==> src/rtl/collatz_pkg.sv <==
// collatz_pkg: shared FSM state type and default sizing for the Collatz sweep controller
package collatz_pkg;
  typedef enum logic [2:0] {IDLE, LAUNCH, WAIT, NEXT, FIN} state_t;
  localparam int W_DEF = 8;
  localparam int TIMEOUT_DEF = 4096;
endpackage

==> src/rtl/collatz_best_tracker.sv <==
// collatz_best_tracker: keeps the N with the largest step count, first-seen wins ties
module collatz_best_tracker import collatz_pkg::*; #(
  parameter int W = W_DEF
) (
  input  logic         clk,
  input  logic         rst_n,
  input  logic         clr,
  input  logic         upd,
  input  logic         first,
  input  logic [W-1:0] cur,
  input  logic [W-1:0] steps,
  output logic [W-1:0] best_n,
  output logic [W-1:0] best_steps
);
  // strict compare keeps the earlier (smaller) N on ties; first result always lands
  always_ff @(posedge clk or negedge rst_n)
    if (!rst_n) begin
      best_n     <= '0;
      best_steps <= '0;
    end else if (clr) begin
      best_n     <= '0;
      best_steps <= '0;
    end else if (upd && (first || steps > best_steps)) begin
      best_n     <= cur;
      best_steps <= steps;
    end
endmodule

==> src/rtl/collatz_sweep_ctrl.sv <==
// collatz_sweep_ctrl: sweeps N over [n_lo,n_hi] through an external Collatz core, tracking the argmax of steps
module collatz_sweep_ctrl import collatz_pkg::*; #(
  parameter int TIMEOUT = TIMEOUT_DEF,
  parameter int W = W_DEF
) (
  input  logic         clk,
  input  logic         rst_n,
  input  logic         start,
  input  logic [W-1:0] n_lo,
  input  logic [W-1:0] n_hi,
  output logic [W-1:0] core_n,
  output logic         core_go,
  input  logic         core_done,
  input  logic [W-1:0] core_steps,
  output logic         busy,
  output logic         done,
  output logic [W-1:0] best_n,
  output logic [W-1:0] best_steps,
  output logic [W:0]   eval_cnt,
  output logic         err,
  output logic         tmo
);
  localparam int WW = $clog2(TIMEOUT + 1);
  state_t state, nxt;
  logic [W-1:0] cur, hi;
  logic [WW-1:0] wd;
  logic accept, bad_rng, hit, expired;
  assign accept  = state == IDLE && start;
  assign bad_rng = n_lo == '0 || n_lo > n_hi;
  assign hit     = state == WAIT && core_done;
  assign expired = state == WAIT && !core_done && wd == WW'(TIMEOUT - 1);
  assign core_n  = cur;
  assign core_go = state == LAUNCH;
  assign busy    = state != IDLE;
  assign done    = state == FIN;
  // next-state: NEXT tests cur against n_hi before any increment so the top value never wraps
  always_comb begin
    nxt = state;
    case (state)
      IDLE:    nxt = start ? (bad_rng ? FIN : LAUNCH) : IDLE;
      LAUNCH:  nxt = WAIT;
      WAIT:    nxt = (core_done || expired) ? NEXT : WAIT;
      NEXT:    nxt = cur == hi ? FIN : LAUNCH;
      FIN:     nxt = IDLE;
      default: nxt = IDLE;
    endcase
  end
  // state, range, watchdog and sweep counters
  always_ff @(posedge clk or negedge rst_n)
    if (!rst_n) begin
      state    <= IDLE;
      cur      <= '0;
      hi       <= '0;
      wd       <= '0;
      eval_cnt <= '0;
      err      <= 1'b0;
      tmo      <= 1'b0;
    end else begin
      state <= nxt;
      wd    <= state == WAIT ? wd + 1'b1 : '0;
      if (accept) begin
        cur      <= n_lo;
        hi       <= n_hi;
        eval_cnt <= '0;
        err      <= bad_rng;
        tmo      <= 1'b0;
      end
      if (state == NEXT && cur != hi) cur <= cur + 1'b1;
      if (hit) eval_cnt <= eval_cnt + 1'b1;
      if (expired) tmo <= 1'b1;
    end
  collatz_best_tracker #(.W(W)) u_best (
    .clk        (clk),
    .rst_n      (rst_n),
    .clr        (accept),
    .upd        (hit),
    .first      (eval_cnt == '0),
    .cur        (cur),
    .steps      (core_steps),
    .best_n     (best_n),
    .best_steps (best_steps)
  );
endmodule

==> config.mk <==
export PLATFORM = asap7
export DESIGN_NAME = collatz_sweep_ctrl
export DESIGN_NICKNAME = d
export VERILOG_FILES = /design/src/rtl/collatz_pkg.sv /design/src/rtl/collatz_best_tracker.sv /design/src/rtl/collatz_sweep_ctrl.sv
export SDC_FILE = /design/constraint.sdc
export NUM_CORES = 1
export LEC_CHECK = 0
export ABC_AREA = 1
export BUFFER_PORTS_ARGS = -buffer_cell BUFx2_ASAP7_75t_R
export CAP_MARGIN = 25
export CORE_MARGIN = 2
export CORE_UTILIZATION = 35
export CORNER = WC
export CTS_BUF_LIST = BUFx8_ASAP7_75t_R
export DETAILED_ROUTE_END_ITERATION = 6
export HOLD_SLACK_MARGIN = 5.0
export PLACE_DENSITY = 0.57
export RECOVER_POWER = 25
export SYNTH_ARGS = -nofsm -noshare
export SYNTH_HDL_FRONTEND = slang
export SYNTH_HIERARCHICAL = 1
export SYNTH_MINIMUM_KEEP_SIZE = 0
export SYNTH_SLANG_ARGS = --single-unit
==> constraint.sdc <==
# times in ps, capacitances in fF
create_clock -name clk -period 570 [get_ports clk]
set_clock_uncertainty 5 [all_clocks]
set_input_delay 114 -clock clk [delete_from_list [all_inputs] [get_ports clk]]
set_output_delay 114 -clock clk [all_outputs]
set_load 2 [all_outputs]
After elaboration in Yosys (flattened, before gate mapping)
Cells that the tools add are included.
Storage, ports and cells
  latch bits: 0
  RAM bits: 0
  memory bits (read-only): 0
  output and inout port bits: 38
  memories: 0
  register bits after elaboration: 59
  logic and storage cells: 55
Cells by class
  eq/ne operators: 7
  divide/modulo/power cells: 0
  muxes and demuxes: 16
  $mul: 0
  add/sub/neg operators: 3
  reduce and logical (&&, ||, !) cells: 18
  magnitude comparators: 2
  bitwise gates (word level): 0
  shift operators: 0
Operator list (number)
  2-to-1 mux 8 bit: 6
  2-to-1 mux 9 bit: 2
  greater-than comparator 8 bit: 2
  adder 13 x 1 -> 13 bit (second input constant): 1
  equality test 13 x 12 -> 1 bit (second input constant): 1
  2-to-1 mux 13 bit: 1
  one-hot mux 3 bit (4 select lines): 1
  adder 9 x 1 -> 9 bit (second input constant): 1
  zero test 9 bit: 1
  2-to-1 mux 3 bit: 3
  adder 8 x 1 -> 8 bit (second input constant): 1
  equality test 8 bit: 1
  zero test 8 bit: 1
  inequality test 8 bit: 1
  nonzero test 2 bit: 4
  equality test 3 x 2 -> 1 bit (second input constant): 2
  logical AND 1 bit: 6
  equality test 3 x 1 -> 1 bit (second input constant): 1
  equality test 3 bit (second input constant): 1
  zero test 3 bit: 1
  logical OR 1 bit: 3
  2-to-1 mux 1 bit: 3
  nonzero test 3 bit: 1
  zero test 1 bit: 1

Logic depth before layout (Yosys ltp)
Gate-level depths: netlist of the first run.
  depth in word-level cells: 6
  mapped depth: 11
  depth with buffers taken out: 9

Modules after synthesis
Netlist of the first run, hierarchy kept.
Modules (own cells, without submodules)
  collatz_sweep_ctrl: seq. area each 16.300 sq um, instances 1, area an instance 41.363 sq um, cells an instance 308
  collatz_best_tracker: seq. area each 6.065 sq um, instances 1, area an instance 20.820 sq um, cells an instance 163

Worst setup path after synthesis of the first run
No wires, ideal clock.
  path kind: reg-to-reg
  start point: register state[2]
  end point: register u_best.best_n[0]
  data required time: 552.1 ps
  data arrival time: 535.0 ps
  setup time: 12.9 ps
  buffers on the path: 3
  stages on the path, launching flop included: 11
  setup slack: 17.1 ps
  path through: DFFASRHQNx1 -> AND2x2 -> NAND2x2 -> NOR2x1 -> BUFx3 -> BUFx3 -> BUFx2 -> INVx1 -> OAI21x1 -> NAND2x1 -> NAND2x1
Between the ends
  elaborated cells between the ends (all ways): 7
  those cells by class: 1 x eq/ne; 1 x mux; 5 x reduce/logical
RTL lines
  from (decl): line collatz_sweep_ctrl.sv:24  | state_t state, nxt;
  from (signal assigned): line collatz_sweep_ctrl.sv:59  | state <= nxt;
  zero test 3 bit *: line collatz_sweep_ctrl.sv:28  | assign accept = state == IDLE && start;
  logical AND 1 bit *: line collatz_sweep_ctrl.sv:28
  via accept: line collatz_sweep_ctrl.sv:27  | logic accept, bad_rng, hit, expired;
  2-to-1 mux 8 bit or nonzero test 2 bit (tied branches)
  to (signal assigned): line collatz_best_tracker.sv:24  | best_n <= cur;
  to (decl): line collatz_best_tracker.sv:12  | output logic [W-1:0] best_n,
The timed path passes the listed nets; every way through them passes the cells marked *.
A chain may end at the register's enable or synchronous reset.

Worst setup path in the final report of the first run
  start point: register state[1]
  end point: register u_best.best_n[7]
Between the ends
  longest elaborated chain between the ends: 4
  elaborated cells between the ends (all ways): 7
  those cells by class: 1 x eq/ne; 1 x mux; 5 x reduce/logical
RTL lines
  equality test 3 x 2 -> 1 bit: line collatz_sweep_ctrl.sv:30  | assign hit = state == WAIT && core_done;
  logical AND 1 bit: line collatz_sweep_ctrl.sv:30
  logical AND 1 bit: line collatz_best_tracker.sv:23  | end else if (upd && (first || steps > best_steps)) begin
  nonzero test 2 bit (no source line)
Parallel ways exist; a longest one is shown, timed or not.

==> insert_results.sql, run 1 <==
INSERT INTO impl_metrics (metric_group, metric, value, unit) VALUES
('layout', 'most_common_cell_after_layout_fill_and_taps_aside', 'INVx1_ASAP7_75t_R', ''),
('drt', 'routed_via_density', '5.89', ''),
('timing', 'report.final.hold_viol_count', '0', ''),
('timing', 'rsz0062_at_grt', 'false', ''),
('floorplanning', 'initial_core_util', '0.363', ''),
('synthesis', 'seq_area_frac_synth', '0.360', ''),
('timing', 'timing.setup.tns', '0', 'ps'),
('setup_path', 'cp_slowest_cell', 'DFFASRHQNx1_ASAP7_75t_R', ''),
('timing', 'postLayoutSetupSlackWorst', '99.3', 'ps'),
('setup_path', 'max_stage_delay', '104', 'ps'),
('drt', 'drc_errors', '0', ''),
('drt', 'detailroute.wirelength.m4', '81', 'um'),
('setup_path', 'path_cells', 'INVx1 > AND3x2 > AND2x2 > INVx2 > OAI21x1 > NAND2x1 > NAND2x1', ''),
('synthesis', 'ys_top_cells_by_area', 'DFFASRHQNx1_ASAP7_75t_R 36%, NAND2x1_ASAP7_75t_R 10%, NOR2x1_ASAP7_75t_R 6.5%', ''),
('place', 'buffer_ports.inserted', '65', ''),
('clocking', 'postCtsResizedCells', '0', ''),
('synthesis', 'yosysTopAreaCellShare', '0.360', ''),
('setup_path', 'timing_worst_setup_path_type', 'reg -> reg', ''),
('clocking', 'clk-insertion-delay-late', '75', 'ps'),
('clocking', 'path_clk_slew', '23', 'ps'),
('clocking', 'ctsRootBufferMaster', 'BUFx8_ASAP7_75t_R', ''),
('setup_path', 'startpoint_type', 'register', ''),
('drt', 'drtIter0Drc', '108', ''),
('floorplanning', 'floorplan.die.width', '17.3', 'um'),
('timing', 'period_share', '0.826', ''),
('drt', 'route.vias.total', '4083', ''),
('layout', 'regArea', '22.4', 'um^2'),
('place', 'hpwl', '972', 'um'),
('floorplanning', 'floorplan.core_area', '171', 'um^2'),
('setup_path', 'worst_ep_arrival_time', '509', 'ps'),
('layout', 'diodes', '0', ''),
('timing', 'finalMaxSlewViolations', '0', ''),
('global_route', 'global_route.overflow_total', '0', ''),
('clocking', 'htreeDepth', '3', ''),
('timing', 'final.min_clock_period', '471', 'ps'),
('drt', 'drt_pass1_iterations', '3', ''),
('synthesis', 'gate_count_after_technology_mapping', '471', ''),
('global_route', 'grt_pass1_vias', '3774', ''),
('floorplanning', 'die_footprint', '300', 'um^2'),
('drt', 'drt-m2-wl', '530', 'um'),
('setup_path', 'worstReg2RegStart', 'state[1]', ''),
('setup_path', 'setup.reg_to_reg.worst_slack', '99', 'ps'),
('place', 'routabilityCongestion', '0.561', ''),
('floorplanning', 'fp.dieH', '17.3', 'um'),
('power', 'power.density_cell_area', '7590', 'mW/mm^2'),
('clocking', 'clkSinkCount', '59', ''),
('layout', 'multiInputGateArea', '34.1', 'um^2'),
('drt', 'route.detailed.wl_per_inst', '1.75', 'um'),
('synthesis', 'synth.cell_area', '62.2', 'um^2'),
('layout', 'mostFrequentLayoutCells', '72 x INVx1_ASAP7_75t_R, 71 x NAND2x1_ASAP7_75t_R, 70 x BUFx2_ASAP7_75t_R, 59 x DFFASRHQNx1_ASAP7_75t_R, 59 x TIEHIx1_ASAP7_75t_R', ''),
('run_status', 'outcome', 'finished, final reports clean', ''),
('run', 'drv_cap', '0', ''),
('layout', 'layout.filler_cells', '886', ''),
('setup_path', 'path_depth', '7', ''),
('place', 'post-place-cells', '677', ''),
('power', 'ir_drop', '1.96', 'mV'),
('layout', 'total_number_of_nets_in_the_final_design', '620', ''),
('global_route', 'groute.usage.overall', '0.0501', ''),
('timing', 'number_of_failing_setup_endpoints_in_the_final_timing_report', '0', ''),
('clocking', 'cts_max_path_buffers', '2', ''),
('global_route', 'grt_start_max_net_pins', '44', ''),
('setup_path', 'timing.critical_path.fanout_max', '11', ''),
('setup_path', 'worst_setup_path_endpoint', 'u_best/best_n[7]', ''),
('setup_path', 'crit_family', 'simple AND/OR/NAND/NOR gates', ''),
('timing', 'slew_headroom', '0.0817', ''),
('synthesis', 'synthesis.yosys.warnings', '33', ''),
('floorplanning', 'floorplan.io_pins', '66', ''),
('min_path', 'holdCritPathClass', 'in -> reg', ''),
('synthesis', 'avgSynthCellArea', '0.132', 'um^2'),
('power', 'p_leak', '673', 'nW'),
('setup_path', 'required', '609', 'ps');
sequential cells by signal, indices dropped and copies added (netlist names):
| name | count |
|---|---|
| wd | 13 |
| eval_cnt | 9 |
| core_n | 8 |
| hi | 8 |
| u_best/best_n | 8 |
| u_best/best_steps | 8 |
| state | 3 |
| err | 1 |
| tmo | 1 |
power breakdown:
group	switching, mW	leakage, nW	internal (mW)	total (mW)
clock network	0.0397	40.4	0.0501	0.0899
logic	0.176	511	0.129	0.305
registers	0.0354	122	0.123	0.159
total	0.251	673	0.303	0.554
synthesized netlist by cell type (all sizes together):
| cell type | count |
|---|---|
| OR2 | 1 |
| INV | 79 |
| AOI211 | 1 |
| AO22 | 1 |
| AO21 | 17 |
| XNOR2 | 14 |
| DFFASRHQN | 59 |
| OR4 | 3 |
| NAND3 | 16 |
| AND3 | 15 |
| NAND2 | 79 |
| TIEHI | 2 |
| NOR3 | 4 |
| XOR2 | 16 |
| OAI21 | 32 |
| BUF | 19 |
| AOI21 | 29 |
| AOI22 | 4 |
| OAI22 | 1 |
| AND2 | 19 |
| AND4 | 1 |
| NOR2 | 48 |
| OR3 | 2 |
| AO32 | 4 |
| OA21 | 4 |
| AND5 | 1 |
worst min-delay path by stage:
stage	start	endpoint	slack [ps]	cells past startpoint
2_1_floorplan	wd[12]	wd[12]	74	1
3_3_place_gp	wd[12]	wd[12]	78	1
3_5_place_dp	wd[12]	wd[12]	78	1
4_1_cts	core_done	tmo	49	2
5_1_grt	core_done	tmo	48	2
6_report	core_done	tmo	51	2
metrics by stage:
| stage | power, mW | hold WS [ps] | utilization | cell area [um^2] |
|---|---|---|---|---|
| global placement | 0.468 | 77.8 | 0.413 | 70.7 |
| finish | 0.554 | 50.5 | 0.425 | 72.9 |
| global route | 0.582 | 48.1 | 0.425 | 72.9 |
| CTS | 0.561 | 49.2 | 0.426 | 73.0 |
| detailed placement | 0.470 | 77.7 | 0.413 | 70.7 |
| floorplan | 0.422 | 73.8 | - | 64.7 |
kinds of logic after synthesis:
group | share of synthesized area
and+or+nand+nor | 0.300
buffers and inverters | 0.0907
AOI/OAI and AO/OA | 0.169
DFF | 0.360
xor gates and xnor gates | 0.0788
other | 0.00141
worst reg2reg max path: stages, from the launching register on:
cell and delay (ps):
DFFASRHQNx1_ASAP7_75t_R 104, INVx1_ASAP7_75t_R 28, AND3x2_ASAP7_75t_R 46, AND2x2_ASAP7_75t_R 59
INVx2_ASAP7_75t_R 56, OAI21x1_ASAP7_75t_R 86, NAND2x1_ASAP7_75t_R 32, NAND2x1_ASAP7_75t_R 25
routing by layer:
layer  share of wire  GRT usage
M7                 0          0
M6                 0          0
M5             0.035     0.0204
M4             0.067     0.0163
M3              0.46     0.0918
M2              0.44      0.117
layout make-up:
type                            instances  area share
Clock inverter                          6     0.00660
Inverter                               79      0.0494
Multi-Input combinational cell        312       0.467
Timing Repair Buffer                   72      0.0724
Tie cell                               59      0.0354
Sequential cell                        59       0.307
Clock buffer                           10      0.0240
Tap cell                               96      0.0384
Power figures use the tool's default switching activity.
==> run 2: changes to the inputs <==
--- a/config.mk
+++ b/config.mk
@@ -14,7 +14,7 @@
 export CTS_BUF_LIST = BUFx8_ASAP7_75t_R
 export DETAILED_ROUTE_END_ITERATION = 6
 export HOLD_SLACK_MARGIN = 5.0
-export PLACE_DENSITY = 0.57
+export PLACE_DENSITY = 0.59
 export RECOVER_POWER = 25
 export SYNTH_ARGS = -nofsm -noshare
 export SYNTH_HDL_FRONTEND = slang
==> constraint.sdc (replaced) <==
# times in ps, capacitances in fF
create_clock -name clk -period 420 [get_ports clk]
set_clock_uncertainty 5 [all_clocks]
set_input_delay 84 -clock clk [delete_from_list [all_inputs] [get_ports clk]]
set_output_delay 84 -clock clk [all_outputs]
set_load 2 [all_outputs]
==> run 2 against run 1 <==
  * The flow now finishes with violations (negative setup slack)
  * Highest routed layer unchanged
  * Critical endpoint unchanged
  * Non-clock buffer count grew 39
  * Design area grew 5.0%
  * Utilization grew 2.1 points
  * Cell count grew 5.6%
  * Power grew 43%
  * Register-to-register slack lost 100 ps
  * Maximum frequency grew 12%
  * Setup slack lost 100 ps
==> insert_results.sql, run 2 (synthesized netlist as in run 1, its figures left out) <==
INSERT INTO impl_metrics (metric_group, metric, value, unit) VALUES
('setup_path', 'timing_worst_setup_path_type', 'reg -> reg', ''),
('clocking', 'clk-insertion-delay-late', '76', 'ps'),
('setup_path', 'endpoint_kind', 'register', ''),
('timing', 'period_share', '1.00', ''),
('layout', 'layout_top_registers', 'wd x13, eval_cnt x9', ''),
('setup_path', 'max_stage_delay', '117', 'ps'),
('drt', 'length_of_routed_m3_wiring', '599', 'um'),
('place', 'post-place-cells', '713', ''),
('layout', 'most_common_cell_after_layout_fill_and_taps_aside', 'BUFx2_ASAP7_75t_R', ''),
('timing', 'final.min_clock_period', '422', 'ps'),
('layout', 'largest-register', 'wd', ''),
('power', 'power.share.switching', '0.439', ''),
('power', 'netsw', '0.347', 'mW'),
('setup_path', 'worst_ep_arrival_time', '461', 'ps'),
('timing', 'postLayoutSetupSlackWorst', '-1.67', 'ps'),
('min_path', 'holdCritPathClass', 'in -> reg', ''),
('power', 'share_seq_of_total_power', '0.256', ''),
('floorplanning', 'floorplan.die.width', '17.3', 'um'),
('layout', 'postLayoutCellArea', '76.6', 'um^2'),
('layout', 'largest_register_ffs', '13', ''),
('place', 'buffer_ports.inserted', '65', ''),
('drt', 'drc_errors', '0', ''),
('setup_path', 'cp_num_buf_inv', '1', ''),
('power', 'power.density_cell_area', '10300', 'mW/mm^2'),
('floorplanning', 'floorplan.core_area', '171', 'um^2'),
('place', 'hpwl', '1030', 'um'),
('place', 'dpl-instance-area', '74.0', 'um^2'),
('floorplanning', 'rows', '48', ''),
('layout', 'fin_util', '0.447', ''),
('timing', 'number_of_failing_setup_endpoints_in_the_final_timing_report', '6', ''),
('timing', 'timing.fmax', '2.37', 'GHz'),
('timing', 'report.final.hold_viol_count', '0', ''),
('layout', 'diodes', '0', ''),
('layout', 'area.growth.synth_to_final', '23.2', '%'),
('floorplanning', 'fp.dieH', '17.3', 'um'),
('power', 'clock_power_share', '0.154', ''),
('clocking', 'htreeDepth', '3', ''),
('clocking', 'cts_buffers', '9', ''),
('power', 'ir_drop', '2.30', 'mV'),
('drt', 'routed_via_density', '5.82', ''),
('run_status', 'failed_checks', 'negative setup slack', ''),
('setup_path', 'timing.critical_path.fanout_max', '6', ''),
('timing', 'rsz0062_at_grt', 'true', ''),
('drt', 'drtIter0Drc', '101', ''),
('power', 'internal-power', '0.443', 'mW'),
('clocking', 'clkSinkCount', '59', ''),
('drt', 'finalWirelength', '1240', 'um'),
('setup_path', 'startpoint_type', 'register', ''),
('drt', 'detailroute.wirelength.m4', '82', 'um'),
('floorplanning', 'floorplan.io_pins', '66', ''),
('global_route', 'global_route.overflow_total', '0', ''),
('clocking', 'path_clk_slew', '20', 'ps'),
('clocking', 'ctsRootBufferMaster', 'BUFx8_ASAP7_75t_R', ''),
('clocking', 'cts_max_path_buffers', '2', ''),
('power', 'report.power.total', '0.791', 'mW'),
('global_route', 'groute.usage.overall', '0.0512', ''),
('layout', 'finalNonFillerCells', '732', ''),
('floorplanning', 'die_footprint', '300', 'um^2'),
('timing', 'timing.setup.tns', '-4.89', 'ps'),
('global_route', 'grt_pass1_vias', '4023', ''),
('clocking', 'tritoncts', 'built', ''),
('drt', 'drt_pass1_iterations', '3', ''),
('timing', 'slew_headroom', '0.263', ''),
('drt', 'drt-m2-wl', '517', 'um'),
('power', 'comb_power_share', '0.590', ''),
('floorplanning', 'initial_core_util', '0.363', ''),
('run', 'drv_cap', '0', ''),
('setup_path', 'crit_family', 'flip-flops', ''),
('global_route', 'grt_first_pass_wirelength', '1990', 'um'),
('layout', 'mostFrequentLayoutCells', '99 x BUFx2_ASAP7_75t_R, 71 x NAND2x1_ASAP7_75t_R, 70 x INVx1_ASAP7_75t_R, 59 x DFFASRHQNx1_ASAP7_75t_R, 59 x TIEHIx1_ASAP7_75t_R', ''),
('run_status', 'outcome', 'complete, but fails checks', ''),
('place', 'routabilityCongestion', '0.553', ''),
('timing', 'max_slew.worst_pin.slew', '236', 'ps'),
('layout', 'total_number_of_nets_in_the_final_design', '659', ''),
('timing', 'finalMaxSlewViolations', '0', ''),
('drt', 'route.vias.total', '4261', ''),
('drt', 'detail-route-antenna-nets', '0', ''),
('setup_path', 'path_cells', 'XNOR2x2 > NOR2x2 > NAND2x2 > OAI21x1 > AOI21x1 > OAI21x1 > BUFx6f > NAND2x1 > NAND2x1', ''),
('layout', 'layout_cell_share_with_drive_strength_beyond_1', '0.310', ''),
('setup_path', 'required', '460', 'ps'),
('power', 'p_leak', '743', 'nW'),
('global_route', 'grt_start_max_net_pins', '35', ''),
('drt', 'route.detailed.wl_per_inst', '1.69', 'um'),
('setup_path', 'cp_slowest_cell', 'DFFASRHQNx1_ASAP7_75t_R', '');
-- run 2: power by group through the flow --
stage | sequential (mW) | clock [mW] | combinational [mW]
floorplan | 0.204 | 0 | 0.382
global placement | 0.208 | 0 | 0.457
detailed placement | 0.209 | 0 | 0.461
CTS | 0.205 | 0.124 | 0.468
global route | 0.205 | 0.128 | 0.494
finish | 0.202 | 0.122 | 0.466
-- run 2: layout make-up --
cell class,count,area [um^2]
clock buffer,11,1.92
clock inverter,5,0.321
fill,944,94.9
inverter,79,3.67
multi-input combinational,312,34.3
sequential,59,22.4
tap,96,2.80
tie,59,2.58
timing repair buffer,111,8.62
-- run 2: worst register-to-register path: stages, from the launching register on --
cell and delay (ps):
DFFASRHQNx1_ASAP7_75t_R 117, XNOR2x2_ASAP7_75t_R 75, NOR2x2_ASAP7_75t_R 24, NAND2x2_ASAP7_75t_R 18, OAI21x1_ASAP7_75t_R 22, AOI21x1_ASAP7_75t_R 26
OAI21x1_ASAP7_75t_R 33, BUFx6f_ASAP7_75t_R 39, NAND2x1_ASAP7_75t_R 18, NAND2x1_ASAP7_75t_R 16
-- run 2: repair_timing --
| action | 4_1_cts | 5_1_grt |
|---|---|---|
| pin swaps | 3 | 1 |
| setup buffers | 1 | 2 |
| resized for setup | 1 | 2 |
| setup endpoints to repair | 16 | 23 |
| hold buffers | 0 | 0 |
-- run 2: path summary, 6_finish.rpt --
| check | slack [ps] | cells past startpoint | from | to |
|---|---|---|---|---|
| setup / recovery | -2 | 9 | u_best/best_steps[7] | u_best/best_n[7] |
| hold / removal | 22 | 2 | core_done | tmo |
| setup reg to reg | -2 | 9 | u_best/best_steps[7] | u_best/best_n[7] |
| hold reg to reg | 77 | 1 | wd[12] | wd[12] |
| max in group asynchronous | 209 | 2 | rst_n | eval_cnt[6] |
| min in group asynchronous | 52 | 1 | rst_n | u_best/best_n[3] |
-- run 2: per-stage QoR --
step / hold slack [ps] / worst slack [ps]
6_report: 22.0 / -1.67
3_3_place_gp: 77.5 / -1.00
4_1_cts: 20.4 / -0.0241
3_5_place_dp: 77.3 / -7.07
5_1_grt: 21.2 / -19.6
2_1_floorplan: 50.8 / -44.2
-- run 2: layer usage --
layer	vias to the layer above	GRT usage	part of all wire
M2	2347	0.114	0.42
M1	1723	-	-
M5	0	0.0161	0.033
M7	-	0	0
M4	46	0.0202	0.066
M3	145	0.0991	0.48
M6	0	0	0
==> run 3: changes to the inputs <==
--- a/config.mk
+++ b/config.mk
@@ -8,7 +8,7 @@
 export ABC_AREA = 1
 export BUFFER_PORTS_ARGS = -buffer_cell BUFx2_ASAP7_75t_R
 export CAP_MARGIN = 25
-export CORE_MARGIN = 2
+export CORE_MARGIN = 1.5
 export CORE_UTILIZATION = 35
 export CORNER = WC
 export CTS_BUF_LIST = BUFx8_ASAP7_75t_R
==> run 3 against run 2 <==
  * The flow now finishes without violations
  * Worst hold slack improved by 1.6 ps
  * Sequential power about the same
  * Flip-flop and latch count unchanged
  * First-iteration DRC count increased by 34%
  * Non-clock buffer count decreased by 6
  * Critical endpoint is now u_best/best_n[2]
==> insert_results.sql, run 3 (synthesized netlist as in run 1, its figures left out) <==
INSERT INTO impl_metrics (metric_group, metric, value, unit) VALUES
('drt', 'drc_errors', '0', ''),
('global_route', 'grt_first_pass_wirelength', '2020', 'um'),
('setup_path', 'crit_family', 'flip-flops', ''),
('clocking', 'htreeDepth', '3', ''),
('place', 'routabilityCongestion', '0.524', ''),
('floorplanning', 'floorplan.die.width', '16.3', 'um'),
('setup_path', 'endpoint_kind', 'register', ''),
('setup_path', 'setup.worst_path.start', 'u_best/best_steps[7]', ''),
('drt', 'finalWirelength', '1270', 'um'),
('clocking', 'clk-insertion-delay-late', '75', 'ps'),
('min_path', 'hold_critical_path_depth', '2', ''),
('timing', 'timing.hold.ws', '23.6', 'ps'),
('power', 'comb_power_share', '0.583', ''),
('global_route', 'groute.usage.overall', '0.0597', ''),
('place', 'buffer_ports.inserted', '65', ''),
('setup_path', 'worst_r2r_endpoint', 'u_best/best_n[2]', ''),
('layout', 'area.growth.synth_to_final', '23.0', '%'),
('layout', 'total_number_of_nets_in_the_final_design', '653', ''),
('clocking', 'clkSinkCount', '59', ''),
('timing', 'report.final.hold_viol_count', '0', ''),
('layout', 'layout_cell_share_with_drive_strength_beyond_1', '0.302', ''),
('drt', 'route.vias.total', '4305', ''),
('drt', 'routed_via_density', '5.93', ''),
('setup_path', 'path_depth', '9', ''),
('drt', 'drtIter0Drc', '135', ''),
('layout', 'largest-register', 'wd', ''),
('power', 'p_leak', '742', 'nW'),
('timing', 'timing.fmax', '2.39', 'GHz'),
('global_route', 'globalRoute.busiestLayer', 'M2', ''),
('global_route', 'grt_start_max_net_pins', '36', ''),
('floorplanning', 'rows', '48', ''),
('setup_path', 'path_cells', 'XOR2x2 > NAND2x2 > NOR2x2 > NAND3x1 > AOI21x1 > OAI21x1 > BUFx6f > NAND2x1 > NAND2x1', ''),
('layout', 'most_common_cell_after_layout_fill_and_taps_aside', 'BUFx2_ASAP7_75t_R', ''),
('floorplanning', 'die_footprint', '267', 'um^2'),
('timing', 'number_of_failing_setup_endpoints_in_the_final_timing_report', '0', ''),
('floorplanning', 'fp.dieH', '16.3', 'um'),
('clocking', 'cts_buffers', '9', ''),
('global_route', 'grt_pass1_vias', '4135', ''),
('timing', 'period_share', '0.996', ''),
('run', 'drv_cap', '0', ''),
('setup_path', 'required', '459', 'ps'),
('power', 'power.density_cell_area', '10500', 'mW/mm^2'),
('power', 'report.power.total', '0.804', 'mW'),
('run_status', 'outcome', 'finished, final reports clean', ''),
('clocking', 'tritoncts', 'built', ''),
('min_path', 'holdCritPathClass', 'in -> reg', ''),
('clocking', 'path_clk_slew', '21', 'ps'),
('place', 'hpwl', '1010', 'um'),
('layout', 'largest_register_ffs', '13', ''),
('setup_path', 'r2r.worst_path.cells', '9', ''),
('power', 'share_seq_of_total_power', '0.253', ''),
('setup_path', 'worst_ep_arrival_time', '457', 'ps'),
('global_route', 'm2_routing_resource_usage_after_global_routing', '0.130', ''),
('setup_path', 'max_stage_delay', '122', 'ps'),
('power', 'internal-power', '0.455', 'mW'),
('global_route', 'global_route.overflow_total', '0', ''),
('global_route', 'gr-usage-m4', '0.0218', ''),
('power', 'netsw', '0.348', 'mW'),
('min_path', 'hold-path-endpoint', 'tmo', ''),
('setup_path', 'cp_num_buf_inv', '1', ''),
('layout', 'layout_top_registers', 'wd x13, eval_cnt x9', ''),
('setup_path', 'timing_worst_setup_path_type', 'reg -> reg', ''),
('setup_path', 'worstReg2RegStart', 'u_best/best_steps[7]', ''),
('setup_path', 'cp_slowest_cell', 'DFFASRHQNx1_ASAP7_75t_R', ''),
('floorplanning', 'floorplan.io_pins', '66', ''),
('timing', 'max_slew.worst_pin.slew', '262', 'ps'),
('floorplanning', 'initial_core_util', '0.361', ''),
('layout', 'diodes', '0', ''),
('timing', 'rsz0062_at_grt', 'true', ''),
('clocking', 'ctsRootBufferMaster', 'BUFx8_ASAP7_75t_R', ''),
('setup_path', 'timing.critical_path.fanout_max', '8', ''),
('layout', 'mostFrequentLayoutCells', '92 x BUFx2_ASAP7_75t_R, 72 x INVx1_ASAP7_75t_R, 70 x NAND2x1_ASAP7_75t_R, 59 x DFFASRHQNx1_ASAP7_75t_R, 59 x TIEHIx1_ASAP7_75t_R', ''),
('timing', 'slew_headroom', '0.182', ''),
('power', 'power.share.switching', '0.433', ''),
('drt', 'route.detailed.wl_per_inst', '1.75', 'um'),
('global_route', 'gr-usage-m3', '0.120', ''),
('floorplanning', 'floorplan.core_area', '172', 'um^2'),
('drt', 'drt_pass1_iterations', '2', ''),
('min_path', 'hold_start', 'core_done', ''),
('setup_path', 'startpoint_type', 'register', ''),
('timing', 'final.min_clock_period', '418', 'ps'),
('clocking', 'cts_max_path_buffers', '2', ''),
('power', 'ir_drop', '2.35', 'mV'),
('setup_path', 'setup.reg_to_reg.worst_slack', '2', 'ps'),
('setup_path', 'crit_top_cell', 'NAND2x1_ASAP7_75t_R', ''),
('drt', 'detail-route-antenna-nets', '0', ''),
('timing', 'finalMaxSlewViolations', '0', ''),
('power', 'clock_power_share', '0.164', '');
[run 3: cell types whose count changed in the layout (fill, tap and decap cells not counted)]
cell / before / now
BUFx2_ASAP7_75t_R: 99 / 92
BUFx6f_ASAP7_75t_R: 4 / 7
BUFx5_ASAP7_75t_R: 3 / 1
BUFx8_ASAP7_75t_R: 11 / 13
INVx1_ASAP7_75t_R: 70 / 72
INVx2_ASAP7_75t_R: 8 / 6
INVx3_ASAP7_75t_R: 4 / 2
NAND2x1_ASAP7_75t_R: 71 / 70
NAND2x2_ASAP7_75t_R: 8 / 9
[run 3: final cells by class]
type | instances | area [um^2]
fill | 937 | 95.6
multi-input combinational | 312 | 34.4
sequential | 59 | 22.4
timing repair buffer | 105 | 8.31
inverter | 79 | 3.67
tap | 96 | 2.80
tie | 59 | 2.58
clock buffer | 13 | 2.27
clock inverter | 3 | 0.146
[run 3: per-layer routing]
metal,routed length (um),vias up
M5,40,0
M1,-,1710
M2,517,2389
M3,626,159
M6,0,0
M4,83,47
M7,0,-
[run 3: how the worst max path moves through the flow]
stage,to,slack [ps]
global route,u_best/best_n[2],-14
detailed placement,u_best/best_n[7],2
finish,u_best/best_n[2],2
floorplan,u_best/best_n[0],-44
global placement,u_best/best_n[7],6
CTS,u_best/best_n[7],0.7
[run 3: metrics by stage]
| stage | TNS, ps | instances | worst slack [ps] | utilization | area [um^2] |
|---|---|---|---|---|---|
| global placement | 0 | 704 | 6.11 | 0.426 | 73.4 |
| global route | -87.5 | 726 | -13.7 | 0.444 | 76.5 |
| floorplan | -354 | 528 | -44.2 | - | 65.5 |
| detailed placement | 0 | 704 | 2.32 | 0.426 | 73.4 |
| finish | 0 | 726 | 1.77 | 0.444 | 76.5 |
| CTS | 0 | 720 | 0.737 | 0.440 | 75.8 |
[run 3: power by group through the flow]
stage | registers, mW | clock network [mW] | logic (mW)
finish | 0.203 | 0.132 | 0.469
global route | 0.207 | 0.139 | 0.495
CTS | 0.207 | 0.133 | 0.460
detailed placement | 0.208 | 0 | 0.459
global placement | 0.208 | 0 | 0.455
floorplan | 0.204 | 0 | 0.382
[run 3: what timing repair did]
item                       4_1_cts  5_1_grt
hold buffers                     0        0
setup endpoints to repair        0       30
resized for setup                0        4
setup buffers                    0        6
